[config.mk]
export PLATFORM = ihp-sg13g2
export DESIGN_NAME = reg_file_param
export DESIGN_NICKNAME = d
export VERILOG_FILES = /design/src/rtl/reg_file_param.sv
export SDC_FILE = /design/constraint.sdc
export NUM_CORES = 1
export LEC_CHECK = 0
export BUFFER_PORTS_ARGS = -buffer_cell sg13g2_buf_2
export CAP_MARGIN = 20
export CORE_MARGIN = 35
export CORE_UTILIZATION = 45
export DETAILED_ROUTE_END_ITERATION = 12
export MAX_ROUTING_LAYER = Metal4
export PLACE_DENSITY = 0.72
export SLEW_MARGIN = 5
export SYNTH_ARGS = -nofsm -noshare
export SYNTH_HDL_FRONTEND = slang
export SYNTH_SLANG_ARGS = --single-unit
[constraint.sdc]
create_clock -name clk -period 1.51 [get_ports clk]
set_input_delay 0.151 -clock clk [delete_from_list [all_inputs] [get_ports clk]]
set_output_delay 0.151 -clock clk [all_outputs]
set_load 0.05 [all_outputs]
[src/rtl/reg_file_param.sv]
// Parameterised register file with two combinational read ports, one write port,
// a per-register pending (scoreboard) bit and a sequential clear engine.
//
// Ports:
//   clk                  - clock, all state changes on the rising edge
//   reset                - asynchronous active-low reset
//   wr_en/wr_addr/wr_data - write port (honoured only while idle)
//   rd_addr_a/b          - read addresses
//   rd_data_a/b          - read data, zero latency, optional write forwarding
//   rsv_en/rsv_addr      - reserve strobe, sets the pending bit of rsv_addr
//   busy_a/b             - pending bit of rd_addr_a / rd_addr_b
//   clr_start            - start a clear of every register, one per cycle
//   clr_busy             - high while the clear sequence runs
module reg_file_param #(
    parameter int unsigned WIDTH   = 16,
    parameter int unsigned AW      = 4,
    parameter bit          ZERO_R0 = 1'b0,
    parameter bit          BYPASS  = 1'b1
) (
    input  logic             clk,
    input  logic             reset,
    input  logic             wr_en,
    input  logic [AW-1:0]    wr_addr,
    input  logic [WIDTH-1:0] wr_data,
    input  logic [AW-1:0]    rd_addr_a,
    input  logic [AW-1:0]    rd_addr_b,
    output logic [WIDTH-1:0] rd_data_a,
    output logic [WIDTH-1:0] rd_data_b,
    input  logic             rsv_en,
    input  logic [AW-1:0]    rsv_addr,
    output logic             busy_a,
    output logic             busy_b,
    input  logic             clr_start,
    output logic             clr_busy
);

    localparam int unsigned DEPTH = 2 ** AW;

    typedef enum logic [0:0] {StIdle, StClear} state_e;

    state_e           state_q;
    logic [AW-1:0]    cnt_q;
    logic             clr_busy_q;
    logic [WIDTH-1:0] regs_q [DEPTH];
    logic [DEPTH-1:0] pending_q;

    logic idle;
    logic do_wr;
    logic wr_ok;
    logic rsv_ok;
    logic fwd;

    assign idle   = (state_q == StIdle);
    assign do_wr  = wr_en && idle;
    // Register 0 is hard-wired to zero when ZERO_R0 is set, so it never stores or reserves.
    assign wr_ok  = do_wr && !(ZERO_R0 && (wr_addr == '0));
    assign rsv_ok = rsv_en && idle && !(ZERO_R0 && (rsv_addr == '0));
    // A write held off by reset never lands, so it is not forwarded either.
    assign fwd    = BYPASS && do_wr && reset;

    always_comb begin
        rd_data_a = regs_q[rd_addr_a];
        if (fwd && (wr_addr == rd_addr_a)) begin
            rd_data_a = wr_data;
        end
        if (ZERO_R0 && (rd_addr_a == '0)) begin
            rd_data_a = '0;
        end
    end

    always_comb begin
        rd_data_b = regs_q[rd_addr_b];
        if (fwd && (wr_addr == rd_addr_b)) begin
            rd_data_b = wr_data;
        end
        if (ZERO_R0 && (rd_addr_b == '0)) begin
            rd_data_b = '0;
        end
    end

    // Pending bits are never forwarded from a same-cycle write.
    assign busy_a   = pending_q[rd_addr_a];
    assign busy_b   = pending_q[rd_addr_b];
    assign clr_busy = clr_busy_q;

    // Storage and pending bits.
    always_ff @(posedge clk or negedge reset) begin
        if (!reset) begin
            for (int i = 0; i < DEPTH; i++) begin
                regs_q[i] <= '0;
            end
            pending_q <= '0;
        end else if (state_q == StClear) begin
            regs_q[cnt_q]    <= '0;
            pending_q[cnt_q] <= 1'b0;
        end else begin
            if (wr_ok) begin
                regs_q[wr_addr] <= wr_data;
            end
            if (do_wr) begin
                pending_q[wr_addr] <= 1'b0;
            end
            // Placed after the write clear so a same-address reserve wins.
            if (rsv_ok) begin
                pending_q[rsv_addr] <= 1'b1;
            end
        end
    end

    // Clear sequencer with registered busy flag.
    always_ff @(posedge clk or negedge reset) begin
        if (!reset) begin
            state_q    <= StIdle;
            cnt_q      <= '0;
            clr_busy_q <= 1'b0;
        end else begin
            unique case (state_q)
                StIdle: begin
                    if (clr_start) begin
                        state_q    <= StClear;
                        cnt_q      <= '0;
                        clr_busy_q <= 1'b1;
                    end
                end
                StClear: begin
                    // Wraps back to 0 after the last register, leaving it ready for next time.
                    cnt_q <= cnt_q + AW'(1);
                    if (cnt_q == {AW{1'b1}}) begin
                        state_q    <= StIdle;
                        clr_busy_q <= 1'b0;
                    end
                end
                default: begin
                    state_q    <= StIdle;
                    clr_busy_q <= 1'b0;
                end
            endcase
        end
    end

endmodule

# Word level (Yosys, flattened, before mapping)

Index checks and enable logic that the tools add are counted.

Logic and storage cells: 101
Flip-flop bits (word level): 278

Order comparisons: 14
Bitwise logic cells: 12
Muxes and demuxes: 37
Add/sub/neg operators: 1
Reductions and logical operators: 12
Eq/ne operators: 5

Operators by type and width:

| kind                | count |
|---|---|
| $mux 256            | 2 |
| $and 256x256->256   | 1 |
| $bwmux 256          | 1 |
| $not 256->256       | 1 |
| $mux 16             | 12 |
| $bmux 16 s4         | 2 |
| $demux 16 s4        | 2 |
| $and 16x16->16      | 2 |
| $not 16->16         | 2 |
| $lt 4x5->1 const B  | 5 |
| $ge 5x5->1 const B  | 4 |
| $not 4->5           | 4 |
| $or 16x16->16       | 1 |
| $demux 1 s4         | 3 |
| $ge 4x1->1 const B  | 3 |
| $logic_and 1x1->1   | 10 |
| $lt 5x1->1 const B  | 2 |
| $mux 1              | 9 |
| $bmux 1 s4          | 2 |
| $eq 4x4->1          | 2 |
| $pmux 4 s2          | 1 |
| $add 4x1->4 const B | 1 |
| $eq 4x4->1 const B  | 1 |
| $mux 4              | 1 |
| 6 further kinds     | 7 |

# Longest topological paths before layout

Gate-level depths: netlist of run 1.

Depth after elaboration: 11
Depth in mapped cells: 9

# Worst setup path after synthesis of run 1

Ideal clock, no wire load.

Kind: input to output
From: input port rd_addr_b[1]
To: output port rd_data_b[5]
Cell stages on the path: 6
Path slack: 0.215 ns
Required time: 1.359 ns
Data arrival time: 1.144 ns
Cell sequence: buf_2 -> buf_8 -> buf_4 -> mux4_1 -> mux4_1 -> mux2_1

Longest elaborated chain between the ends: 5
Elaborated cells between the ends (all ways): 7
Classes of those cells: eq/ne (1); mux (4); bitwise (1); reduce/logical (1)

RTL lines:

| what                                       | line | RTL |
|---|---|---|
| start, declared                            | 26   | `input logic [AW-1:0] rd_addr_b,` |
| $not 4->5 (not written as such)            | 72   | `rd_data_b = regs_q[rd_addr_b];` |
| $bmux 16 s4                                | 72   |  |
| $mux 16 (not written as such) (2 in a row) | 72   |  |
| $mux 16 (*)                                | 73   | `if (fwd && (wr_addr == rd_addr_b)) begin` |
| end, declared                              | 28   | `output logic [WIDTH-1:0] rd_data_b,` |

Mark *: on every way between the ends. The rest lies on a longest branch, timed or not. The select of a mux whose other input is x is not followed.

# Worst setup path in the final report of run 1

From: register state_q
To: output port rd_data_b[3]

Longest elaborated chain between the ends: 5

RTL lines:

| what                   | line | RTL |
|---|---|---|
| start, declared        | 41   | `state_e state_q;` |
| start signal, assigned | 113  | `state_q <= StIdle;` |
| start signal, assigned | 120  | `state_q <= StClear;` |
| start signal, assigned | 129  | `state_q <= StIdle;` |
| $not 1->1              | n/a  |  |
| $logic_and 1x1->1      | 54   | `assign do_wr = wr_en && idle;` |
| $logic_and 1x1->1      | 59   | `assign fwd = BYPASS && do_wr && reset;` |
| $logic_and 1x1->1      | 73   |  |
| $mux 16                | 73   |  |

Every way passes these cells.

==> impl_metrics.csv, run 1 <==
group,metric,value,unit
status,status,"complete, no violations",
setup_path,r2r_start,"state_q$_DFF_PN0_",
grt,use_metal2,0.2132,
clock_network,clock_latency,0.32,ns
grt,grt_pass1_vias,13070,
sta,setup_viol,0,
layout,drive_gt1_frac,0.1523,
job,drv_cap,0,
place,dp_hpwl,58680,µm
grt,busiest_layer,"Metal2",
power_and_ir_drop,ir_worst_vdd,11.16,mV
sta,finalCritPeriodShare,0.9847,
sta,fin_crit,1.487,ns
synth,ys_ff_latch,278,
min_path,whs_path_depth,2,
min_path,min_path_type,"input port to register",
sta,rsz0062_at_grt,"yes",
clock_network,cts_inserted_buffers,44,
setup_path,reg2regPathDepth,7,
place,numPlacedInstances,1629,
power_and_ir_drop,power_density,722.4,mW/mm²
clock_network,path_clk_slew,0.03,ns
grt,overflow,0,
sta,finalSetupTns,0,ns
clock_network,cts_tree,"built",
grt,grt_max_degree,9,
die,start_util,0.4614,
routing,metal4WireLength,4697,µm
routing,metal2Wirelength,36560,µm
setup_path,path_class,"register to primary output",
power_and_ir_drop,p_leak,2.229,µW
sta,slew_headroom,0.8512,
sta,drv_fanout,0,
grt,grt_util_metal3,0.1522,
routing,route.metal3.wl,35940,µm
sta,hold_viol,0,
die,fp.dieW,329.4,µm
synth,synthCells,1472,
layout,fin_nets,1720,
sta,slew_viol_final,0,
grt,grt_pass1_wl,111200,µm
synth,ys_dominant_reg_cell,"dfrbpq_1",
routing,via_per_inst,7.680,
routing,drt_iter0_markers,885,
synth,ys_warn_count,1,
setup_path,cpMaxStageDelayCell,"dfrbpq_2",
clock_network,root_buffer,"buf_8",
sta,worst_pin_slew,0.3731,ns
routing,firstDrtPassIters,5,
die,tap_cells,0,
synth,seq_area_frac_synth,0.4497,
die,die_area,0.1085,mm²
sta,holdWs,0.02822,ns
setup_path,reg2reg_setup_slack,0.12,ns
layout,fin_cells,1687,
layout,n_fill_cell,3463,
sta,fin_skew,0.01160,ns
synth,syn-cell-area,0.03029,mm²
setup_path,r2r-end,"regs_q[246]$_DFFE_PN0P_",
grt,grtUsageTotal,0.1254,
routing,num_vias,12960,
setup_path,path_max_fanout,7,
routing,drc,0,
routing,wl_per_cell,45.76,µm
setup_path,start_kind,"register",
die,ioPinCount,72,
synth,post-synth-top-area-cell,"dfrbpq_1",
place,place_congestion,0.6429,
synth,ys_types,34,
place,port-buffer-count,71,
die,dieHeight,329.4,µm
die,core_area,0.06565,mm²
synth,synthesis.nets,1509,
grt,antenna_found_initial,0,
setup_path,path_cells,"nand3b_1 > buf_4 > nor2_2 > buf_8 > buf_2 > mux2_1 > buf_4",
setup_path,critPathCaptureType,"primary output",
setup_path,critPathTopFamily,"buffers and inverters",
layout,n_antenna_cell,0,
routing,drt-total-wl,77190,µm
synth,avgSynthCellArea,20.58,µm²
clock_network,cts.sinks,278,
sta,max_freq,672.5,MHz
setup_path,cp_slowest_stage_delay,0.19,ns
die,num_rows,67,
routing,antenna_left,0,
clock_network,htreeDepth,3,
grt,grt_util_metal4,0.004239,
synth,synth_top_area_frac,0.4497,
min_path,min_to,"cnt_q[3]$_DFFE_PN0P_",
setup_path,worst_path_most_repeated_cell,"buf_4",
clock_network,clock_path_buffers,3,
layout,fin_util,0.5157,
synth,synth.area.top_cells,"dfrbpq_1 (45%), mux4_1 (20%), a21o_1 (5.7%)",
setup_path,worstPathRequired,1.36,ns
setup_path,crit_buf_inv,4,
setup_path,arrival,1.34,ns
layout,area_growth,11.77,%
min_path,hp-start,"clr_start",
## how the worst max path moves through the flow
stage / start / to / slack, ns / depth (start not counted)
2_1_floorplan: rd_addr_b[1] / rd_data_b[5] / 0.21 / 6
3_3_place_gp: rd_addr_a[0] / rd_data_a[1] / 0.005 / 9
3_5_place_dp: wr_addr[0] / regs_q[54]$_DFFE_PN0P_ / -0.02 / 7
4_1_cts: state_q$_DFF_PN0_ / rd_data_b[5] / -0.005 / 7
5_1_grt: state_q$_DFF_PN0_ / rd_data_b[6] / -0.06 / 7
6_report: state_q$_DFF_PN0_ / rd_data_b[3] / 0.02 / 7
## state kept, by name (all words and copies together) (netlist names)
register   count
clr_busy       1
state_q        1
cnt_q          4
pending_q     16
regs_q       256
## placed cells by master (no fill, tap or decap), types with 2 or more instances in the layout
cell type	Yosys	routed
buf_1	42	146
mux4_1	158	158
nor2_1	141	139
nor2b_2	2	2
xnor2_1	10	10
nor4_2	3	3
buf_2	53	98
or2_1	3	3
inv_1	120	120
buf_4	47	49
nand2_1	106	106
nand3b_1	19	19
dfrbpq_1	278	277
o21ai_1	139	139
nand3_1	34	34
nor2b_1	8	8
buf_16	3	43
nand2_2	2	2
nor2_2	2	4
nand4_1	9	9
mux2_1	78	78
nor3_1	7	7
a21o_1	137	137
and2_1	5	5
buf_8	29	52
nand2b_1	29	29
## through the flow
step	area, µm²	power, µW	setup slack (ns)
3_3_place_gp	31490	17600	0.004763
4_1_cts	33690	24260	-0.005339
2_1_floorplan	30290	16240	0.2149
5_1_grt	33850	25050	-0.05862
6_report	33850	24450	0.02307
3_5_place_dp	31490	17750	-0.02379
## worst register-to-register path, stage by stage, from the launching register on
cell      delay [ns]
dfrbpq_2        0.19
buf_2           0.11
buf_1           0.14
buf_2           0.17
buf_2           0.17
nand2b_1        0.27
nor2_1          0.12
a21o_1          0.10
## cells by family after synthesis
kind of cell | count (synthesis) | share of synthesized area
and+or+nand+nor | 376 | 0.1032
buffers and inverters | 294 | 0.09711
AOI/OAI and AO/OA | 278 | 0.09974
DFF | 278 | 0.4497
muxes | 236 | 0.2455
xor gates and xnor gates | 10 | 0.004792
## per-layer routing
metal,part of all wire,up-vias
Metal4,0.061,0
Metal3,0.47,569
Metal2,0.47,6408
Metal1,-,5979
Metal5,0,-
## final cells by class
cell class,instances,area (µm²),area share
repair buffers,339,3810,0.1126
flip-flops and latches,278,13620,0.4023
inverters,120,653.2,0.01929
clock buffers,49,2027,0.05987
multi-input cells,900,13740,0.4057
clock inverters,1,7.258,0.0002144
## cell usage after synthesis (2+ instances only)
library cell / n
nor3_1: 7
mux4_1: 158
nor2b_2: 2
nand2b_1: 29
mux2_1: 78
o21ai_1: 139
nor2b_1: 8
xnor2_1: 10
nor2_1: 141
buf_16: 3
nand3_1: 34
nand2_2: 2
nand3b_1: 19
buf_4: 47
nand2_1: 106
inv_1: 120
dfrbpq_1: 278
or2_1: 3
buf_8: 29
nor2_2: 2
buf_1: 42
and2_1: 5
nand4_1: 9
a21o_1: 137
nor4_2: 3
buf_2: 53
## report_power, final
part	internal [µW]	switching [µW]	total [µW]
Combinational	2530	2570	5100
Sequential	12000	811	12800
Clock	4270	2290	6560
## timing repair
action / CTS / global route
hold buffers: 0 / 0
gates resized for setup: 25 / 17
setup buffers: 3 / 5
setup endpoints to repair: 27 / 37
pin swaps: 1 / 2
hold endpoints to repair: 0 / 0
Note: power is estimated with default switching activity, not from simulation.
==> inputs of run 2 (changes only) <==
--- a/config.mk
+++ b/config.mk
@@ -12,6 +12,7 @@
 export DETAILED_ROUTE_END_ITERATION = 12
 export MAX_ROUTING_LAYER = Metal4
 export PLACE_DENSITY = 0.72
+export REMOVE_ABC_BUFFERS = 1
 export SLEW_MARGIN = 5
 export SYNTH_ARGS = -nofsm -noshare
 export SYNTH_HDL_FRONTEND = slang
==> run 2 against run 1 <==
  * Sequential cell count is the same
  * Wire length up 1.8%
  * Final cell count is 0.77% higher
  * Non-clock buffer count is 13 higher
  * Critical path depth up 2
  * Register-to-register slack lost 0.08 ns
  * Largest power group unchanged
  * Highest routed layer unchanged
==> impl_metrics.csv, run 2 (synthesized netlist as in run 1, its figures left out) <==
group,metric,value,unit
power_and_ir_drop,power_density,718.0,mW/mm²
sta,setup_ws,0.01007,ns
sta,slew_headroom,0.8573,
die,core_area,0.06565,mm²
routing,wl_per_cell,46.20,µm
layout,final-seq-area,0.01362,mm²
job,drv_cap,0,
clock_network,htreeDepth,3,
sta,fin_crit,1.500,ns
routing,drc,0,
die,dieHeight,329.4,µm
routing,antenna_left,0,
place,dp_slack,-0.1642,ns
grt,grt_pass1_vias,13400,
layout,final_cell_mix,"dfrbpq_1 (277), buf_1 (160), mux4_1 (158), nor2_1 (139), o21ai_1 (139)",
sta,fin_skew,0.007333,ns
setup_path,reg2reg_setup_slack,0.04,ns
layout,final_common_cell,"dfrbpq_1",
setup_path,path_class,"input port to primary output",
sta,worst_pin_slew,0.3578,ns
clock_network,cts_inserted_buffers,44,
place,numPlacedInstances,1649,
sta,max_freq,666.7,MHz
layout,drive_gt1_frac,0.1524,
setup_path,path_depth,9,
sta,drv_fanout,0,
place,dp_hpwl,58400,µm
grt,overflow,0,
layout,top_regs,"regs_q (256), pending_q (16), cnt_q (4)",
layout,multi_input_area,0.01374,mm²
place,place_congestion,0.6468,
setup_path,cp_slowest_stage_delay,0.21,ns
setup_path,crit_buf_inv,5,
die,tap_cells,0,
layout,fin_nets,1733,
die,num_rows,67,
min_path,min_path_type,"input port to register",
place,port-buffer-count,71,
grt,grt_max_degree,9,
clock_network,cts_hold_buf,0,
die,start_util,0.4614,
power_and_ir_drop,internal-power,18830,µW
clock_network,root_buffer,"buf_8",
routing,via_per_inst,7.691,
layout,area_growth,12.81,%
grt,grt_pass1_wl,113600,µm
grt,antenna_found_initial,0,
power_and_ir_drop,ir_worst_vdd,17.61,mV
power_and_ir_drop,clkPwrFrac,0.268,
setup_path,r2r_start,"state_q$_DFF_PN0_",
clock_network,clock_latency,0.31,ns
layout,n_fill_cell,3439,
setup_path,r2r-end,"regs_q[175]$_DFFE_PN0P_",
routing,num_vias,13070,
setup_path,cp-endpoint,"rd_data_b[10]",
die,fp.dieW,329.4,µm
sta,rsz0062_at_grt,"yes",
routing,drt-total-wl,78540,µm
setup_path,critPathCaptureType,"primary output",
setup_path,path_cells,"buf_2 > xnor2_1 > buf_2 > nand4_1 > nor2_2 > buf_8 > buf_1 > mux2_2 > buf_8",
sta,slew_viol_final,0,
clock_network,cts_tree,"built",
setup_path,critPathTopFamily,"buffers and inverters",
power_and_ir_drop,p_switching,5698,µW
clock_network,clock_path_buffers,3,
power_and_ir_drop,power_frac_comb,0.212,
setup_path,startpoint,"rd_addr_b[3]",
setup_path,arrival,1.35,ns
sta,hold_viol,0,
setup_path,path_max_fanout,8,
power_and_ir_drop,power,24530,µW
clock_network,path_clk_slew,0.03,ns
setup_path,cpMaxStageDelayCell,"mux2_2",
sta,finalCritPeriodShare,0.9933,
status,status,"complete, no violations",
die,die_area,0.1085,mm²
routing,firstDrtPassIters,5,
routing,drt_iter0_markers,1057,
setup_path,reg2regPathDepth,8,
setup_path,start_kind,"input port",
layout,fin_cells,1700,
die,ioPinCount,72,
power_and_ir_drop,swShare,0.2322,
power_and_ir_drop,p_leak,2.221,µW
layout,largest-register,"regs_q",
grt,grtUsageTotal,0.1278,
sta,setup_viol,0,
clock_network,cts.sinks,278,
layout,largest_reg_flops,256,
setup_path,worstPathRequired,1.36,ns
sta,holdWs,0.03617,ns
power_and_ir_drop,seqPwrFrac,0.520,
layout,n_antenna_cell,0,
[run 2: changes by cell type in the layout (fill, tap and decap cells not counted), sizes merged]
cell and delta:
buf +13
[run 2: cell type report]
| class | count | share of cell area |
|---|---|---|
| Timing Repair Buffer | 352 | 0.1206 |
| Inverter | 120 | 0.01912 |
| Clock inverter | 1 | 0.0002124 |
| Multi-Input combinational cell | 900 | 0.4021 |
| Sequential cell | 278 | 0.3986 |
| Clock buffer | 49 | 0.05931 |
[run 2: per-layer routing]
metal	up-vias	global-route usage	wire length [µm]
Metal3	581	0.1534	36300
Metal5	-	-	0
Metal4	0	0.006495	4862
Metal1	6004	-	-
Metal2	6489	0.2170	37380
[run 2: worst min path at each step]
| stage | cells after the start | slack (ns) | end | startpoint |
|---|---|---|---|---|
| after floorplan | 1 | 0.23 | cnt_q[3]$_DFFE_PN0P_ | clr_start |
| after global placement | 2 | 0.29 | regs_q[65]$_DFFE_PN0P_ | regs_q[65]$_DFFE_PN0P_ |
| after detailed placement | 2 | 0.29 | regs_q[226]$_DFFE_PN0P_ | regs_q[226]$_DFFE_PN0P_ |
| after CTS | 2 | 0.01 | cnt_q[3]$_DFFE_PN0P_ | clr_start |
| after global routing | 3 | 0.01 | regs_q[219]$_DFFE_PN0P_ | wr_data[11] |
| final | 2 | 0.04 | cnt_q[3]$_DFFE_PN0P_ | clr_start |
[run 2: power groups by stage]
stage	logic, µW	registers, µW	clock network (µW)
3_5_place_dp	4970	12800	0
3_3_place_gp	4890	12700	0
4_1_cts	5070	12700	6540
5_1_grt	5480	12800	6800
6_report	5200	12700	6590
2_1_floorplan	2880	12600	0
[run 2: what timing repair did]
action / in CTS / in global routing
endpoints found under the setup margin: 33 / 30
endpoints found under the hold margin: 0 / 0
setup buffers: 2 / 0
gates resized for setup: 38 / 24
pin swaps: 1 / 1
[run 2: metrics by stage]
stage	utilization	instance area, µm²	setup TNS [ns]
detailed placement	0.4838	31760	-1.891
finish	0.5205	34170	0
global placement	0.4838	31760	-1.120
CTS	0.5181	34010	0
floorplan	-	28000	-33.81
global route	0.5205	34170	-1.007
==> inputs of run 3 (changes only) <==
--- a/config.mk
+++ b/config.mk
@@ -9,10 +9,13 @@
 export CAP_MARGIN = 20
 export CORE_MARGIN = 35
 export CORE_UTILIZATION = 45
+export CTS_BUF_LIST = sg13g2_buf_16
 export DETAILED_ROUTE_END_ITERATION = 12
 export MAX_ROUTING_LAYER = Metal4
 export PLACE_DENSITY = 0.72
+export RECOVER_POWER = 100
 export REMOVE_ABC_BUFFERS = 1
+export SKIP_LAST_GASP = 1
 export SLEW_MARGIN = 5
 export SYNTH_ARGS = -nofsm -noshare
 export SYNTH_HDL_FRONTEND = slang
==> run 3 against run 2 <==
  * Critical path type unchanged
  * Register-to-register slack better by 0.04 ns
  * Hold slack better by 0.046 ns
  * The flow now finishes with violations (setup timing)
  * Clock-buffer cell count is the same
  * Die area unchanged
  * Wire length hardly changed
  * Clock power grew 7.6%
  * Combinational power decreased by 1%
  * Sequential power barely moved
  * Largest power group unchanged
==> impl_metrics.csv, run 3 (synthesized netlist as in run 1, its figures left out) <==
group,metric,value,unit
power_and_ir_drop,power_density,729.0,mW/mm²
power_and_ir_drop,power_frac_comb,0.206,
place,dp_slack,-0.1642,ns
clock_network,cts_tree,"built",
sta,setup_viol,1,
die,core_area,0.06565,mm²
routing,num_vias,13050,
sta,worst_pin_slew,0.3808,ns
power_and_ir_drop,ir_worst_vdd,13.53,mV
sta,fin_skew,0.006731,ns
power_and_ir_drop,internal-power,19240,µW
status,violations,"setup timing",
routing,wl_per_cell,46.24,µm
place,port-buffer-count,71,
layout,fin_nets,1733,
routing,drc,0,
sta,drv_fanout,0,
setup_path,path_max_fanout,8,
layout,area_growth,13.19,%
clock_network,cts_hold_buf,0,
die,fp.dieW,329.4,µm
min_path,min_path_type,"input port to register",
routing,drt_iter0_markers,987,
setup_path,critPathCaptureType,"primary output",
setup_path,path_cells,"buf_2 > xnor2_1 > buf_2 > nand4_1 > nor2_2 > buf_8 > buf_1 > mux2_2 > buf_8",
place,place_congestion,0.6468,
layout,top_regs,"regs_q (256), pending_q (16), cnt_q (4)",
power_and_ir_drop,swShare,0.2299,
layout,final_common_cell,"dfrbpq_1",
die,ioPinCount,72,
routing,antenna_left,0,
routing,metal4WireLength,4925,µm
layout,n_fill_cell,3427,
clock_network,cts.sinks,278,
setup_path,path_class,"input port to primary output",
die,start_util,0.4614,
layout,fin_util,0.5222,
routing,route.metal3.wl,36210,µm
layout,drive_gt1_frac,0.1482,
power_and_ir_drop,clkPwrFrac,0.284,
clock_network,cts_inserted_buffers,44,
routing,metal2Wirelength,37470,µm
job,drv_cap,0,
sta,holdWs,0.08214,ns
die,tap_cells,0,
die,dieHeight,329.4,µm
setup_path,cpMaxStageDelayCell,"mux2_2",
power_and_ir_drop,p_leak,2.217,µW
clock_network,clock_path_buffers,3,
grt,grt_pass1_wl,113500,µm
setup_path,critPathTopFamily,"buffers and inverters",
die,die_area,0.1085,mm²
setup_path,start_kind,"input port",
grt,grt_pass1_vias,13380,
routing,drt-total-wl,78610,µm
status,status,"finished with violations",
sta,fin_crit,1.510,ns
layout,fin_cells,1700,
sta,setup_ws,-0.0004767,ns
grt,antenna_found_initial,0,
grt,grt_max_degree,9,
setup_path,crit_buf_inv,5,
sta,max_freq,662.0,MHz
setup_path,cp_slowest_stage_delay,0.21,ns
power_and_ir_drop,seqPwrFrac,0.510,
grt,overflow,0,
clock_network,root_buffer,"buf_16",
place,dp_hpwl,58400,µm
layout,largest-register,"regs_q",
clock_network,clock_latency,0.27,ns
place,numPlacedInstances,1649,
sta,slew_viol_final,0,
routing,firstDrtPassIters,5,
setup_path,arrival,1.36,ns
routing,via_per_inst,7.675,
layout,n_antenna_cell,0,
clock_network,path_clk_slew,0.02,ns
sta,hold_viol,0,
sta,finalCritPeriodShare,1.000,
sta,slew_headroom,0.8481,
power_and_ir_drop,p_switching,5744,µW
clock_network,htreeDepth,3,
grt,grtUsageTotal,0.1277,
sta,rsz0062_at_grt,"yes",
layout,final_cell_mix,"dfrbpq_1 (277), buf_1 (165), mux4_1 (158), nor2_1 (139), o21ai_1 (139)",
layout,largest_reg_flops,256,
die,num_rows,67,
setup_path,worstPathRequired,1.36,ns
-- run 3: cell count changes in the layout (fill, tap and decap cells not counted) --
cell    delta
buf_8     -15
buf_16     +9
buf_1      +5
buf_4      +3
buf_2      -2
mux2_1     +2
mux2_2     -2
-- run 3: metrics by stage --
| step | TNS, ns | total power [µW] | instance area (µm²) |
|---|---|---|---|
| 6_report | -0.0004767 | 24990 | 34280 |
| 5_1_grt | -0.2950 | 25580 | 34280 |
| 4_1_cts | -0.001860 | 24820 | 34160 |
| 3_5_place_dp | -1.891 | 17770 | 31760 |
| 3_3_place_gp | -1.120 | 17630 | 31760 |
| 2_1_floorplan | -33.81 | 15480 | 28000 |
-- run 3: cell type report --
cell class | instances | area, µm² | area share
Sequential cell | 278 | 13620 | 0.3973
Inverter | 120 | 653.2 | 0.01905
Clock inverter | 1 | 7.258 | 0.0002117
Clock buffer | 49 | 2223 | 0.06484
Timing Repair Buffer | 352 | 4041 | 0.1179
Multi-Input combinational cell | 900 | 13740 | 0.4007
-- run 3: power by group through the flow --
stage                     Combinational [µW]  Clock (µW)  Sequential, µW
after floorplan                         2880           0           12600
after global placement                  4890           0           12700
after detailed placement                4970           0           12800
after CTS                               5060        7040           12700
after global routing                    5430        7300           12800
final                                   5150        7090           12700
-- run 3: path summary, 6_finish.rpt --
kind | from | end | slack (ns) | cells after the start
worst max-delay path | rd_addr_b[3] | rd_data_b[10] | -0.0005 | 9
worst min-delay path | clr_start | cnt_q[3]$_DFFE_PN0P_ | 0.08 | 2
worst max register to register | state_q$_DFF_PN0_ | regs_q[223]$_DFFE_PN0P_ | 0.08 | 8
worst min register to register | regs_q[65]$_DFFE_PN0P_ | regs_q[65]$_DFFE_PN0P_ | 0.30 | 2
max in group asynchronous | reset | regs_q[83]$_DFFE_PN0P_ | 0.19 | 6
min in group asynchronous | reset | regs_q[119]$_DFFE_PN0P_ | 0.28 | 2
-- run 3: per-layer routing --
layer	vias up	share of wire	track usage
Metal1	6003	-	-
Metal2	6455	0.48	0.2175
Metal3	589	0.46	0.1533
Metal4	0	0.063	0.005873
Metal5	-	0	-
-- run 3: what timing repair did --
action	CTS	global route
setup buffers	1	1
pin swaps	0	2
setup endpoints to repair	33	30
gates resized for setup	33	20
hold endpoints to repair	0	0
-- run 3: worst register-to-register path, delay by kind of cell (launching register included) --
family | cells | stage delay [ns]
compound gates | 1 | 0.08
buf+inv | 5 | 0.75
flops | 1 | 0.20
simple gates | 2 | 0.28
